## src/rtl/alu_issue_stage.sv

```systemverilog
// ID->EX issue stage: decodes an instruction bundle into ALU control/operands
// and holds it in a one-entry valid/ready pipeline register with flush.
module alu_issue_stage #(
   parameter int unsigned DATA_W = 32
) (
   input  logic              clk,
   input  logic              rst_n,
   input  logic              in_valid,
   output logic              in_ready,
   input  logic [5:0]        opcode,
   input  logic [5:0]        funct,
   input  logic [4:0]        shamt_in,
   input  logic [DATA_W-1:0] rs_data,
   input  logic [DATA_W-1:0] rt_data,
   input  logic [15:0]       imm16,
   input  logic              flush,
   output logic              out_valid,
   input  logic              out_ready,
   output logic [3:0]        ALU_Control,
   output logic [DATA_W-1:0] InputData1,
   output logic [DATA_W-1:0] InputData2,
   output logic [4:0]        shamt,
   output logic              illegal
);

   localparam int unsigned IMM_W   = 16;
   localparam int unsigned CTRL_W  = 4;
   localparam int unsigned SHAMT_W = 5;
   localparam int unsigned EXT_W   = DATA_W - IMM_W;

   typedef enum logic [CTRL_W-1:0] {
      ALU_NONE = 4'd0,
      ALU_ADD  = 4'd1,
      ALU_SUB  = 4'd2,
      ALU_SLL  = 4'd3,
      ALU_SRL  = 4'd4,
      ALU_AND  = 4'd5,
      ALU_OR   = 4'd6,
      ALU_NOR  = 4'd7,
      ALU_SLTU = 4'd8,
      ALU_SLT  = 4'd9
   } alu_op_e;

   typedef struct packed {
      alu_op_e             ctrl;
      logic [DATA_W-1:0]   op1;
      logic [DATA_W-1:0]   op2;
      logic [SHAMT_W-1:0]  sh;
      logic                ill;
   } dec_t;

   logic [DATA_W-1:0] imm_se;
   logic [DATA_W-1:0] imm_ze;
   dec_t              dec_c;
   logic              accept;

   assign imm_se   = {{EXT_W{imm16[IMM_W-1]}}, imm16};
   assign imm_ze   = {{EXT_W{1'b0}}, imm16};
   assign in_ready = !out_valid || out_ready;
   assign accept   = in_valid && in_ready;

   // Instruction decode; undecodable bundles become an all-zero trap bundle.
   always_comb begin
      dec_c      = '0;
      dec_c.op1  = rs_data;
      dec_c.op2  = imm_se;
      unique case (opcode)
         6'h00: begin
            dec_c.op2 = rt_data;
            dec_c.sh  = shamt_in;
            case (funct)
               6'h20, 6'h21: dec_c.ctrl = ALU_ADD;
               6'h22, 6'h23: dec_c.ctrl = ALU_SUB;
               6'h00:        dec_c.ctrl = ALU_SLL;
               6'h02:        dec_c.ctrl = ALU_SRL;
               6'h24:        dec_c.ctrl = ALU_AND;
               6'h25:        dec_c.ctrl = ALU_OR;
               6'h27:        dec_c.ctrl = ALU_NOR;
               6'h2B:        dec_c.ctrl = ALU_SLTU;
               6'h2A:        dec_c.ctrl = ALU_SLT;
               default:      dec_c.ill  = 1'b1;
            endcase
         end
         6'h08, 6'h09, 6'h23, 6'h2B: dec_c.ctrl = ALU_ADD;
         6'h04, 6'h05: begin
            dec_c.ctrl = ALU_SUB;
            dec_c.op2  = rt_data;
         end
         6'h0A: dec_c.ctrl = ALU_SLT;
         6'h0B: dec_c.ctrl = ALU_SLTU;
         6'h0C: begin
            dec_c.ctrl = ALU_AND;
            dec_c.op2  = imm_ze;
         end
         6'h0D: begin
            dec_c.ctrl = ALU_OR;
            dec_c.op2  = imm_ze;
         end
         6'h0F: begin
            dec_c.ctrl = ALU_SLL;
            dec_c.op2  = imm_ze;
            dec_c.sh   = SHAMT_W'(IMM_W);
         end
         default: dec_c.ill = 1'b1;
      endcase
      if (dec_c.ill) begin
         dec_c     = '0;
         dec_c.ill = 1'b1;
      end
   end

   // Pipeline register: flush beats load, load beats drain.
   always_ff @(posedge clk or negedge rst_n) begin
      if (!rst_n) begin
         out_valid   <= 1'b0;
         ALU_Control <= '0;
         InputData1  <= '0;
         InputData2  <= '0;
         shamt       <= '0;
         illegal     <= 1'b0;
      end else if (flush) begin
         out_valid   <= 1'b0;
         illegal     <= 1'b0;
      end else if (accept) begin
         out_valid   <= 1'b1;
         ALU_Control <= dec_c.ctrl;
         InputData1  <= dec_c.op1;
         InputData2  <= dec_c.op2;
         shamt       <= dec_c.sh;
         illegal     <= dec_c.ill;
      end else if (out_ready) begin
         out_valid   <= 1'b0;
      end
   end

endmodule

```

## config.mk

```make
export PLATFORM = asap7
export DESIGN_NAME = alu_issue_stage
export DESIGN_NICKNAME = d
export VERILOG_FILES = /design/src/rtl/alu_issue_stage.sv
export SDC_FILE = /design/constraint.sdc
export NUM_CORES = 1
export LEC_CHECK = 0
export ABC_CLOCK_PERIOD_IN_PS = 320
export BUFFER_PORTS_ARGS = -buffer_cell BUFx2_ASAP7_75t_R
export CAP_MARGIN = 5
export CORE_MARGIN = 0.5
export CORE_UTILIZATION = 52
export CORNER = TC
export CTS_BUF_LIST = BUFx8_ASAP7_75t_R
export DETAILED_ROUTE_END_ITERATION = 10
export GPL_TIMING_DRIVEN = 0
export PLACE_DENSITY = 0.84
export SETUP_SLACK_MARGIN = 5.0
export SLEW_MARGIN = 10
export SYNTH_ARGS = -nofsm -noshare
export SYNTH_HDL_FRONTEND = slang
export SYNTH_SLANG_ARGS = --single-unit
```

## constraint.sdc

```tcl
# times in ps, capacitances in fF
create_clock -name clk -period 320 [get_ports clk]
set_clock_uncertainty 20 [all_clocks]
set_input_delay 16 -clock clk [delete_from_list [all_inputs] [get_ports clk]]
set_output_delay 16 -clock clk [all_outputs]
set_load 1 [all_outputs]
```

==> results of run 1 <==
==> kinds of logic (layout without fill, tap and decap cells) <==
family | after synthesis | in the layout | share of synthesized area
buffers and inverters | 129 | 420 | 0.1239
other | 1 | 75 | 0.0007274
AO/OA/AOI/OAI | 151 | 151 | 0.2767
AND/OR/NAND/NOR | 85 | 85 | 0.1258
flip-flops | 75 | 75 | 0.4728
==> sequential cells by signal, summed over array words and instances (netlist names) <==
| signal | flops |
|---|---|
| out_valid | 1 |
| InputData2 | 32 |
| shamt | 5 |
| ALU_Control | 4 |
| InputData1 | 32 |
| illegal | 1 |
==> Yosys cell counts <==
| master | n |
|---|---|
| INVx1 | 93 |
| DFFASRHQNx1 | 75 |
| OA21x2 | 41 |
| AO21x1 | 40 |
| AO32x1 | 35 |
| AND3x1 | 24 |
| BUFx2 | 24 |
| AND2x2 | 21 |
| NAND2x1 | 18 |
| AOI22x1 | 16 |
| BUFx6f | 8 |
| OA211x2 | 7 |
| NOR2x1 | 6 |
| OR3x1 | 5 |
| AND4x1 | 4 |
| OR2x2 | 4 |
| AO221x1 | 3 |
| AOI21x1 | 3 |
| BUFx3 | 2 |
| OAI21x1 | 2 |
| AND5x1 | 1 |
| AO31x2 | 1 |
| AO33x2 | 1 |
| AOI211x1 | 1 |
| BUFx4f | 1 |
| BUFx8 | 1 |
| OAI22x1 | 1 |
| OR4x1 | 1 |
| OR5x1 | 1 |
| TIEHIx1 | 1 |
==> area by class of cell <==
type,count,area share
plain buffers,35,0.03763
flip-flops and latches,75,0.3232
clock inverters,1,0.0004973
tie cells,75,0.03729
well taps,78,0.02586
clock buffers,11,0.02188
repair buffers,280,0.2322
multi-input cells,236,0.2752
inverters,93,0.04625
==> worst min path at each step <==
stage               startpoint             end  slack (ps)  cells after the start
floorplan                rst_n  ALU_Control[0]         -25                      0
global placement         flush       out_valid          11                      2
detailed placement       flush       out_valid          12                      2
CTS                 rs_data[6]   InputData1[6]        0.01                      4
global route         opcode[3]  ALU_Control[1]         0.3                      4
finish                   rst_n  InputData1[25]          -2                      2
==> stage by stage <==
stage | hold slack [ps] | setup slack, ps | util
4_1_cts | 0.01345 | 27.28 | 0.7793
2_1_floorplan | -25.16 | 22.21 | -
5_1_grt | 0.3500 | 17.60 | 0.7813
3_5_place_dp | 12.25 | 4.192 | 0.6958
6_report | -1.569 | 27.54 | 0.7813
3_3_place_gp | 11.45 | 7.646 | 0.6957
==> per-layer routing <==
metal / vias to the layer above / routed length [um]
M6: 0 / 0
M2: 2939 / 457
M7: - / 0
M4: 155 / 184
M1: 2146 / -
M3: 555 / 803
M5: 0 / 137
==> what timing repair did <==
action                                 4_1_cts  5_1_grt
endpoints found under the hold margin      148        3
setup endpoints to repair                   10        0
hold buffers                               103        3
==> worst max-delay path, cell delays in order, from the launching register on <==
cell and delay [ps]:
DFFASRHQNx1 65, OA21x2 35, NAND2x1 36, BUFx2 44
AO221x1 33, BUFx2 18, OA21x2 21
==> power by group through the flow <==
stage | Sequential (uW) | Clock, uW | Combinational [uW]
global placement | 251 | 0 | 188
detailed placement | 251 | 0 | 191
CTS | 247 | 206 | 212
finish | 247 | 207 | 215
global route | 249 | 216 | 225
floorplan | 249 | 0 | 117
==> run_summary.xml, run 1 <==
<?xml version="1.0" encoding="UTF-8"?>
<metrics>
  <group name="final_layout">
    <metric name="filler_cell_count" unit="">508</metric>
    <metric name="multi_input_comb_area" unit="um2">24.20</metric>
    <metric name="area_delta_synth_final" unit="%">46.29</metric>
    <metric name="final_net_count" unit="">907</metric>
    <metric name="finish.cell_count_without_fillers" unit="">884</metric>
    <metric name="regArea" unit="um2">28.43</metric>
    <metric name="layout.cells.most_common_list" unit="">BUFx2, INVx1, DFFASRHQNx1, TIEHIx1, OA21x2</metric>
    <metric name="finalInstanceArea" unit="um2">87.96</metric>
    <metric name="diodes" unit="">0</metric>
    <metric name="drive_gt1_frac" unit="">0.4975</metric>
    <metric name="layout_commonest_cell" unit="">BUFx2</metric>
  </group>
  <group name="die">
    <metric name="ios" unit="">178</metric>
    <metric name="floorplan.initialDensity" unit="">0.5341</metric>
    <metric name="floorplan.rows" unit="">39</metric>
    <metric name="design.core.area" unit="um2">112.6</metric>
    <metric name="floorplan.die.height" unit="um">11.75</metric>
    <metric name="x_dimension_of_the_die" unit="um">11.75</metric>
    <metric name="dieArea" unit="um2">138.1</metric>
  </group>
  <group name="drt">
    <metric name="remaining_drc_errors" unit="">0</metric>
    <metric name="avgViaCountPerCell" unit="">6.555</metric>
    <metric name="antenna_left" unit="">0</metric>
    <metric name="dr.pass1.iters" unit="">4</metric>
    <metric name="routed_wirelength" unit="um">1582</metric>
    <metric name="via_count" unit="">5795</metric>
    <metric name="first_iter_violations" unit="">143</metric>
    <metric name="wl_per_cell" unit="um">1.790</metric>
  </group>
  <group name="clocking">
    <metric name="clock_tree.htree_level_count" unit="">3</metric>
    <metric name="ctsRootBufferMaster" unit="">BUFx8</metric>
    <metric name="clk_pin_slew_worst_paths" unit="ps">15</metric>
    <metric name="post-cts-setup-buffers" unit="">0</metric>
    <metric name="cts_buffers" unit="">9</metric>
    <metric name="cts_num_sinks" unit="">75</metric>
    <metric name="clock_latency" unit="ps">52</metric>
    <metric name="tritoncts" unit="">done</metric>
    <metric name="max-clock-path-buffers" unit="">2</metric>
    <metric name="cts_repair_resize_count" unit="">0</metric>
  </group>
  <group name="timing">
    <metric name="unrepaired_setup_endpoints_after_global_routing" unit="">false</metric>
    <metric name="timing_worst_slew_pin_value" unit="ps">221.3</metric>
    <metric name="fin_worst_hold_slack" unit="ps">-1.569</metric>
    <metric name="final_hold_viol_count" unit="">5</metric>
    <metric name="min_period" unit="ps">292.5</metric>
    <metric name="setup_tns" unit="ps">0</metric>
    <metric name="fmax" unit="GHz">3.419</metric>
    <metric name="finalCritPeriodShare" unit="">0.9139</metric>
    <metric name="finalMaxSlewViolations" unit="">0</metric>
    <metric name="setup_viol" unit="">0</metric>
    <metric name="relSlewSlack" unit="">0.3085</metric>
  </group>
  <group name="flow_run">
    <metric name="timing.max_cap.violations" unit="">0</metric>
  </group>
  <group name="yosys">
    <metric name="count_of_different_cell_masters_after_synthesis" unit="">30</metric>
    <metric name="synth_seq_area_share" unit="">0.4728</metric>
    <metric name="yosysWarningCount" unit="">1</metric>
    <metric name="syn_area" unit="um2">60.13</metric>
    <metric name="post-synth-top-area-fraction" unit="">0.4728</metric>
    <metric name="flops_latches_synth" unit="">75</metric>
    <metric name="postSynthAreaPerCell" unit="um2">0.1363</metric>
    <metric name="netlist_instances" unit="">441</metric>
    <metric name="most_area_consuming_cells_after_synthesis" unit="">DFFASRHQNx1, OA21x2, AO32x1</metric>
    <metric name="synth_area_leader_cell" unit="">DFFASRHQNx1</metric>
  </group>
  <group name="critical_path">
    <metric name="rr_startpoint" unit="">out_valid</metric>
    <metric name="crit_path_end" unit="">shamt[4]</metric>
    <metric name="critical_path.startpoint" unit="">out_valid</metric>
    <metric name="r2r_setup_slack" unit="ps">28</metric>
    <metric name="worstPathArrival" unit="ps">307</metric>
    <metric name="endpoint_kind" unit="">register</metric>
    <metric name="r2r.worst_path.cells" unit="">6</metric>
    <metric name="critPathMaxFanout" unit="">10</metric>
    <metric name="reg2reg_to" unit="">shamt[4]</metric>
    <metric name="timing.setup.critical_path_class" unit="">register to register</metric>
    <metric name="timing.critical_path.from_type" unit="">register</metric>
    <metric name="critPathRequiredTime" unit="ps">334</metric>
  </group>
  <group name="global_routing">
    <metric name="grt_first_pass_wirelength" unit="um">2448</metric>
    <metric name="grt.total_usage" unit="">0.1388</metric>
    <metric name="grtUsagem2" unit="">0.2856</metric>
    <metric name="gr-usage-m4" unit="">0.02518</metric>
    <metric name="total_gr_overflow" unit="">0</metric>
    <metric name="m3_usage" unit="">0.2994</metric>
    <metric name="grt_pass1_vias" unit="">5522</metric>
    <metric name="maximum_number_of_pins_on_one_net_before_global_route_repair" unit="">76</metric>
    <metric name="top_usage_layer" unit="">M3</metric>
  </group>
  <group name="placed_design">
    <metric name="dpl_cell_area" unit="um2">78.34</metric>
    <metric name="dp.cells" unit="">767</metric>
    <metric name="half_perimeter_wire_length_after_detailed_placement" unit="um">1071</metric>
    <metric name="port_buffers" unit="">174</metric>
    <metric name="gpl.final_weighted_congestion" unit="">0.5487</metric>
  </group>
  <group name="pwr">
    <metric name="comb_power_share" unit="">0.322</metric>
    <metric name="pwr-share-seq" unit="">0.369</metric>
    <metric name="cellLeakagePower" unit="uW">0.06665</metric>
    <metric name="power.net_switching" unit="uW">202.5</metric>
    <metric name="power.share.switching" unit="">0.3026</metric>
    <metric name="post-layout-total-power" unit="uW">669.4</metric>
    <metric name="clockPowerShare" unit="">0.309</metric>
    <metric name="power_density" unit="nW/um2">7610</metric>
    <metric name="p_int" unit="uW">466.8</metric>
    <metric name="vdd_ir_drop_max" unit="uV">4385</metric>
  </group>
  <group name="min_path">
    <metric name="hold_class" unit="">input pin to asynchronous set/reset pin</metric>
  </group>
  <group name="outcome">
    <metric name="violated_checks" unit="">negative hold slack</metric>
    <metric name="status" unit="">finished, violations left</metric>
  </group>
</metrics>
Note: power is estimated with default switching activity, not from simulation.
==> run 2, diff against run 1 <==
--- a/config.mk
+++ b/config.mk
@@ -13,3 +13,3 @@
 export CORNER = TC
-export CTS_BUF_LIST = BUFx8_ASAP7_75t_R
+export CTS_BUF_LIST = BUFx2_ASAP7_75t_R
 export DETAILED_ROUTE_END_ITERATION = 10
==> constraint.sdc (replaced) <==
# times in ps, capacitances in fF
create_clock -name clk -period 320 [get_ports clk]
set_clock_uncertainty 20 [all_clocks]
set_input_delay 96 -clock clk [delete_from_list [all_inputs] [get_ports clk]]
set_output_delay 96 -clock clk [all_outputs]
set_load 1 [all_outputs]
==> run 2 against run 1 <==
The run now ends clean. Clock-buffer cell count stayed put. Non-clock buffer count decreased by 105. First-iteration DRC count fell by 52%. Final cell count down 12%. Die area stayed put. Routed wire length is 12% lower. Sequential share of layout area rose by 2.9 points. Sequential power hardly changed. Worst setup slack worse by 13 ps. Clock power fell by 38%. Critical endpoint is now in_ready. Highest routed layer unchanged.
==> run_summary.xml, run 2 (synthesis gave the netlist of run 1 again) <==
<?xml version="1.0" encoding="UTF-8"?>
<metrics>
  <group name="outcome">
    <metric name="status" unit="">finished clean</metric>
  </group>
  <group name="critical_path">
    <metric name="timing.setup.critical_path_class" unit="">register to output pin</metric>
    <metric name="worstPathArrival" unit="ps">190</metric>
    <metric name="critPathMaxFanout" unit="">3</metric>
    <metric name="timing.critical_path.from_type" unit="">register</metric>
    <metric name="r2r_setup_slack" unit="ps">24</metric>
    <metric name="critPathRequiredTime" unit="ps">204</metric>
    <metric name="cp_top_family" unit="">flip-flops</metric>
    <metric name="cell_by_cell_listing_of_the_critical_path" unit="">OR2x2 &gt; BUFx2</metric>
    <metric name="timing.critical_path.slowest_cell_delay" unit="ps">72</metric>
    <metric name="endpoint_kind" unit="">output pin</metric>
    <metric name="reg2reg_to" unit="">InputData2[26]</metric>
    <metric name="r2r.worst_path.cells" unit="">6</metric>
    <metric name="rr_startpoint" unit="">out_valid</metric>
    <metric name="buf_inv_on_cp" unit="">1</metric>
    <metric name="worst_path_max_delay_cell" unit="">DFFASRHQNx1</metric>
  </group>
  <group name="drt">
    <metric name="first_iter_violations" unit="">69</metric>
    <metric name="remaining_drc_errors" unit="">0</metric>
    <metric name="antenna_left" unit="">0</metric>
    <metric name="avgViaCountPerCell" unit="">6.636</metric>
    <metric name="dr.pass1.iters" unit="">3</metric>
    <metric name="routed_wirelength" unit="um">1393</metric>
    <metric name="via_count" unit="">5189</metric>
    <metric name="wl_per_cell" unit="um">1.781</metric>
  </group>
  <group name="placed_design">
    <metric name="half_perimeter_wire_length_after_detailed_placement" unit="um">1117</metric>
    <metric name="gpl.final_weighted_congestion" unit="">0.5666</metric>
    <metric name="dp_worst_setup_slack" unit="ps">-34.15</metric>
    <metric name="port_buffers" unit="">174</metric>
    <metric name="dpl_cell_area" unit="um2">79.77</metric>
  </group>
  <group name="pwr">
    <metric name="power.net_switching" unit="uW">196.2</metric>
    <metric name="pwr-share-seq" unit="">0.428</metric>
    <metric name="power_density" unit="nW/um2">7066</metric>
    <metric name="cellLeakagePower" unit="uW">0.06004</metric>
    <metric name="comb_power_share" unit="">0.346</metric>
    <metric name="power.share.switching" unit="">0.3443</metric>
    <metric name="clockPowerShare" unit="">0.226</metric>
    <metric name="vdd_ir_drop_max" unit="uV">3149</metric>
    <metric name="p_int" unit="uW">373.6</metric>
  </group>
  <group name="final_layout">
    <metric name="layout.cells.most_common_list" unit="">BUFx2, INVx1, DFFASRHQNx1, TIEHIx1, OA21x2</metric>
    <metric name="multi_input_comb_area" unit="um2">24.20</metric>
    <metric name="final_net_count" unit="">802</metric>
    <metric name="finalInstanceArea" unit="um2">80.66</metric>
    <metric name="layout_commonest_cell" unit="">BUFx2</metric>
    <metric name="area_delta_synth_final" unit="%">34.14</metric>
    <metric name="drive_gt1_frac" unit="">0.4276</metric>
    <metric name="diodes" unit="">0</metric>
    <metric name="filler_cell_count" unit="">595</metric>
    <metric name="regArea" unit="um2">28.43</metric>
    <metric name="biggestRegsByFlops" unit="">InputData1 (32), InputData2 (32), shamt (5)</metric>
  </group>
  <group name="global_routing">
    <metric name="grt_first_pass_wirelength" unit="um">2225</metric>
    <metric name="grt_pass1_vias" unit="">5048</metric>
    <metric name="total_gr_overflow" unit="">0</metric>
    <metric name="maximum_number_of_pins_on_one_net_before_global_route_repair" unit="">31</metric>
    <metric name="grt.total_usage" unit="">0.1244</metric>
  </group>
  <group name="die">
    <metric name="x_dimension_of_the_die" unit="um">11.75</metric>
    <metric name="floorplan.die.height" unit="um">11.75</metric>
    <metric name="floorplan.initialDensity" unit="">0.5341</metric>
    <metric name="floorplan.rows" unit="">39</metric>
    <metric name="design.core.area" unit="um2">112.6</metric>
    <metric name="ios" unit="">178</metric>
    <metric name="dieArea" unit="um2">138.1</metric>
  </group>
  <group name="clocking">
    <metric name="post-cts-setup-buffers" unit="">0</metric>
    <metric name="cts_buffers" unit="">9</metric>
    <metric name="ctsRootBufferMaster" unit="">BUFx2</metric>
    <metric name="clock_tree.htree_level_count" unit="">3</metric>
    <metric name="clk_pin_slew_worst_paths" unit="ps">37</metric>
    <metric name="clock_latency" unit="ps">65</metric>
    <metric name="tritoncts" unit="">done</metric>
    <metric name="max-clock-path-buffers" unit="">2</metric>
    <metric name="cts_repair_resize_count" unit="">0</metric>
    <metric name="cts_num_sinks" unit="">75</metric>
    <metric name="cts-hold-fix-buffers" unit="">0</metric>
  </group>
  <group name="timing">
    <metric name="setup_tns" unit="ps">0</metric>
    <metric name="relSlewSlack" unit="">0.7477</metric>
    <metric name="setup_slack" unit="ps">14.43</metric>
    <metric name="min_period" unit="ps">305.6</metric>
    <metric name="finalCritPeriodShare" unit="">0.9549</metric>
    <metric name="unrepaired_setup_endpoints_after_global_routing" unit="">false</metric>
    <metric name="setup_viol" unit="">0</metric>
    <metric name="timing_worst_slew_pin_value" unit="ps">80.73</metric>
    <metric name="finalMaxSlewViolations" unit="">0</metric>
    <metric name="fmax" unit="GHz">3.273</metric>
    <metric name="final_hold_viol_count" unit="">0</metric>
  </group>
  <group name="min_path">
    <metric name="hold_class" unit="">input pin to asynchronous set/reset pin</metric>
  </group>
  <group name="flow_run">
    <metric name="timing.max_cap.violations" unit="">0</metric>
  </group>
</metrics>
run 2: changes by cell type in the layout (fill, tap and decap cells not counted), moves of 2 or more:
cell	before	now
BUFx8	12	1
INVx2	0	4
BUFx2	302	206
BUFx6f	8	3
BUFx16f	0	2
INVx1	94	92
BUFx12f	0	6
run 2: worst max-delay path by stage:
stage | from | endpoint | depth (start not counted)
floorplan | opcode[0] | InputData1[28] | 8
global placement | out_ready | InputData2[25] | 8
detailed placement | out_ready | InputData2[23] | 8
CTS | out_valid | in_ready | 2
global route | out_valid | in_ready | 2
finish | out_valid | in_ready | 2
run 2: layout make-up:
cell class / instances / share of cell area
sequential: 75 / 0.3525
multi-input combinational: 236 / 0.3001
timing repair buffer: 176 / 0.1654
inverter: 93 / 0.05061
buffer: 34 / 0.04953
tie: 75 / 0.04067
tap: 78 / 0.02820
clock buffer: 11 / 0.009942
clock inverter: 4 / 0.003073
run 2: layer usage:
metal / global-route usage / vias to the layer above / routed length (um)
M7: 0 / - / 0
M6: 0 / 0 / 0
M5: 0.05289 / 0 / 96
M4: 0.02811 / 139 / 149
M3: 0.2623 / 401 / 717
M2: 0.2687 / 2710 / 429
M1: - / 1939 / -
run 2: power groups by stage:
stage	combinational [uW]	sequential [uW]	clock, uW
floorplan	121	249	0
global placement	192	251	0
detailed placement	197	251	0
CTS	197	244	130
global route	207	245	138
finish	197	244	129
run 2: metrics by stage:
step | power, uW | utilization | hold slack, ps | cells
3_5_place_dp | 448.3 | 0.7085 | 48.09 | 769
6_report | 569.9 | 0.7164 | 11.53 | 782
4_1_cts | 571.8 | 0.7164 | 10.59 | 782
2_1_floorplan | 370.2 | - | 45.84 | 515
5_1_grt | 591.1 | 0.7164 | 7.396 | 782
3_3_place_gp | 442.6 | 0.7027 | 47.59 | 767
==> run 3, diff against run 2 <==
- ABC_CLOCK_PERIOD_IN_PS: 320 -> 370
- CORE_UTILIZATION: 52 -> 56
- PLACE_DENSITY: 0.84 -> 0.89
- clock period: 320 -> 370 ps (I/O delays scaled with it)
==> run 3 against run 2 <==
Via count shrank 0.37%. Power fell by 14%. Worst setup slack improved by 19 ps. Sequential share of layout area increased by 0.56 points. Non-clock buffer count did not move. Critical path type unchanged. Highest routed layer unchanged.
==> run_summary.xml, run 3 (synthesis gave the netlist of run 1 again) <==
<?xml version="1.0" encoding="UTF-8"?>
<metrics>
  <group name="die">
    <metric name="floorplan.die.height" unit="um">11.36</metric>
    <metric name="floorplan.initialDensity" unit="">0.5682</metric>
    <metric name="ios" unit="">178</metric>
    <metric name="floorplan.rows" unit="">38</metric>
    <metric name="design.core.area" unit="um2">105.8</metric>
    <metric name="dieArea" unit="um2">129.1</metric>
    <metric name="x_dimension_of_the_die" unit="um">11.36</metric>
  </group>
  <group name="final_layout">
    <metric name="drive_gt1_frac" unit="">0.4270</metric>
    <metric name="biggestRegsByFlops" unit="">InputData1 (32), InputData2 (32), shamt (5)</metric>
    <metric name="filler_cell_count" unit="">566</metric>
    <metric name="finalCoreUtilization" unit="">0.7502</metric>
    <metric name="final_net_count" unit="">802</metric>
    <metric name="finalInstanceArea" unit="um2">79.39</metric>
    <metric name="multi_input_comb_area" unit="um2">24.20</metric>
    <metric name="regArea" unit="um2">28.43</metric>
    <metric name="layout.cells.most_common_list" unit="">BUFx2, INVx1, DFFASRHQNx1, TIEHIx1, OA21x2</metric>
    <metric name="layout_commonest_cell" unit="">BUFx2</metric>
    <metric name="area_delta_synth_final" unit="%">32.03</metric>
    <metric name="diodes" unit="">0</metric>
  </group>
  <group name="critical_path">
    <metric name="buf_inv_on_cp" unit="">2</metric>
    <metric name="worstPathArrival" unit="ps">206</metric>
    <metric name="timing.critical_path.from_type" unit="">register</metric>
    <metric name="cell_by_cell_listing_of_the_critical_path" unit="">OR2x2 &gt; BUFx2 &gt; BUFx2</metric>
    <metric name="cp_top_family" unit="">flip-flops</metric>
    <metric name="critPathRequiredTime" unit="ps">239</metric>
    <metric name="timing.setup.critical_path_class" unit="">register to output pin</metric>
    <metric name="endpoint_kind" unit="">output pin</metric>
    <metric name="timing.critical_path.slowest_cell_delay" unit="ps">71</metric>
    <metric name="cp_common_cell" unit="">BUFx2</metric>
    <metric name="critPathMaxFanout" unit="">3</metric>
    <metric name="worst_path_max_delay_cell" unit="">DFFASRHQNx1</metric>
  </group>
  <group name="pwr">
    <metric name="vdd_ir_drop_max" unit="uV">2537</metric>
    <metric name="cellLeakagePower" unit="uW">0.05757</metric>
    <metric name="power.share.switching" unit="">0.3545</metric>
    <metric name="clockPowerShare" unit="">0.232</metric>
    <metric name="pwr-share-seq" unit="">0.431</metric>
    <metric name="power_density" unit="nW/um2">6176</metric>
    <metric name="power.net_switching" unit="uW">173.8</metric>
    <metric name="p_int" unit="uW">316.4</metric>
    <metric name="comb_power_share" unit="">0.337</metric>
  </group>
  <group name="global_routing">
    <metric name="total_gr_overflow" unit="">0</metric>
    <metric name="maximum_number_of_pins_on_one_net_before_global_route_repair" unit="">76</metric>
    <metric name="grt.total_usage" unit="">0.1302</metric>
    <metric name="grt_first_pass_wirelength" unit="um">2139</metric>
    <metric name="grt_pass1_vias" unit="">4978</metric>
  </group>
  <group name="clocking">
    <metric name="cts_num_sinks" unit="">75</metric>
    <metric name="post-cts-setup-buffers" unit="">0</metric>
    <metric name="clock_latency" unit="ps">65</metric>
    <metric name="cts_buffers" unit="">9</metric>
    <metric name="tritoncts" unit="">done</metric>
    <metric name="clk_pin_slew_worst_paths" unit="ps">38</metric>
    <metric name="clock_tree.htree_level_count" unit="">3</metric>
    <metric name="max-clock-path-buffers" unit="">2</metric>
    <metric name="cts-hold-fix-buffers" unit="">0</metric>
    <metric name="cts_repair_resize_count" unit="">0</metric>
    <metric name="ctsRootBufferMaster" unit="">BUFx2</metric>
  </group>
  <group name="drt">
    <metric name="wl_per_cell" unit="um">1.735</metric>
    <metric name="antenna_left" unit="">0</metric>
    <metric name="avgViaCountPerCell" unit="">6.620</metric>
    <metric name="first_iter_violations" unit="">156</metric>
    <metric name="via_count" unit="">5170</metric>
    <metric name="remaining_drc_errors" unit="">0</metric>
    <metric name="dr.pass1.iters" unit="">5</metric>
    <metric name="routed_wirelength" unit="um">1355</metric>
  </group>
  <group name="timing">
    <metric name="unrepaired_setup_endpoints_after_global_routing" unit="">false</metric>
    <metric name="final_hold_viol_count" unit="">0</metric>
    <metric name="timing_worst_slew_pin_value" unit="ps">230.8</metric>
    <metric name="relSlewSlack" unit="">0.2789</metric>
    <metric name="finalMaxSlewViolations" unit="">0</metric>
    <metric name="min_period" unit="ps">336.7</metric>
    <metric name="fmax" unit="GHz">2.970</metric>
    <metric name="finalCritPeriodShare" unit="">0.9099</metric>
    <metric name="setup_viol" unit="">0</metric>
  </group>
  <group name="placed_design">
    <metric name="dpl_cell_area" unit="um2">78.28</metric>
    <metric name="port_buffers" unit="">174</metric>
    <metric name="gpl.final_weighted_congestion" unit="">0.5420</metric>
    <metric name="half_perimeter_wire_length_after_detailed_placement" unit="um">1051</metric>
  </group>
  <group name="min_path">
    <metric name="hold_class" unit="">input pin to register</metric>
  </group>
  <group name="flow_run">
    <metric name="timing.max_cap.violations" unit="">0</metric>
  </group>
  <group name="outcome">
    <metric name="status" unit="">finished clean</metric>
  </group>
</metrics>
-- run 3: cell count changes in the layout (fill, tap and decap cells not counted), sizes merged --
| cell | previous run | this run |
|---|---|---|
| INV | 97 | 100 |
| BUF | 221 | 219 |
-- run 3: final timing paths --
path                                 from             end  slack (ps)  cells past startpoint
max                             out_valid        in_ready          33                      3
min                                 flush       out_valid          32                      2
max reg2reg                     out_valid  InputData2[23]          44                      7
min reg2reg                InputData2[10]  InputData2[10]          45                      2
max in group asynchronous           rst_n   InputData2[6]         213                      1
min in group asynchronous           rst_n  InputData1[21]          60                      1
-- run 3: final cells by class --
type | instances | share of cell area
Multi-Input combinational cell | 236 | 0.3049
Timing Repair Buffer | 174 | 0.1600
Sequential cell | 75 | 0.3581
Clock inverter | 7 | 0.005693
Buffer | 36 | 0.04261
Inverter | 93 | 0.05124
Clock buffer | 9 | 0.008264
Tie cell | 75 | 0.04132
Tap cell | 76 | 0.02792
-- run 3: through the flow --
step	cells	hold WS (ps)	worst slack [ps]	TNS, ps	power, uW
floorplan	515	45.84	25.53	0	317.3
global placement	765	47.63	-4.510	-40.39	379.0
detailed placement	765	48.12	-6.903	-63.86	382.0
CTS	781	30.16	31.37	0	491.5
global route	781	25.40	20.60	0	508.2
finish	781	31.53	33.33	0	490.3
-- run 3: power groups by stage --
stage | Clock (uW) | Sequential, uW | Combinational, uW
floorplan | 0 | 216 | 102
global placement | 0 | 217 | 162
detailed placement | 0 | 217 | 164
CTS | 115 | 211 | 165
global route | 122 | 212 | 174
finish | 114 | 211 | 165
-- run 3: routing by layer --
metal	wire [um]	vias to the layer above	GRT usage	part of all wire
M2	409	2633	0.2835	0.30
M3	681	455	0.2641	0.50
M1	-	1940	-	-
M5	112	0	0.06541	0.083
M7	0	-	0	0
M4	152	142	0.02911	0.11
M6	0	0	0	0
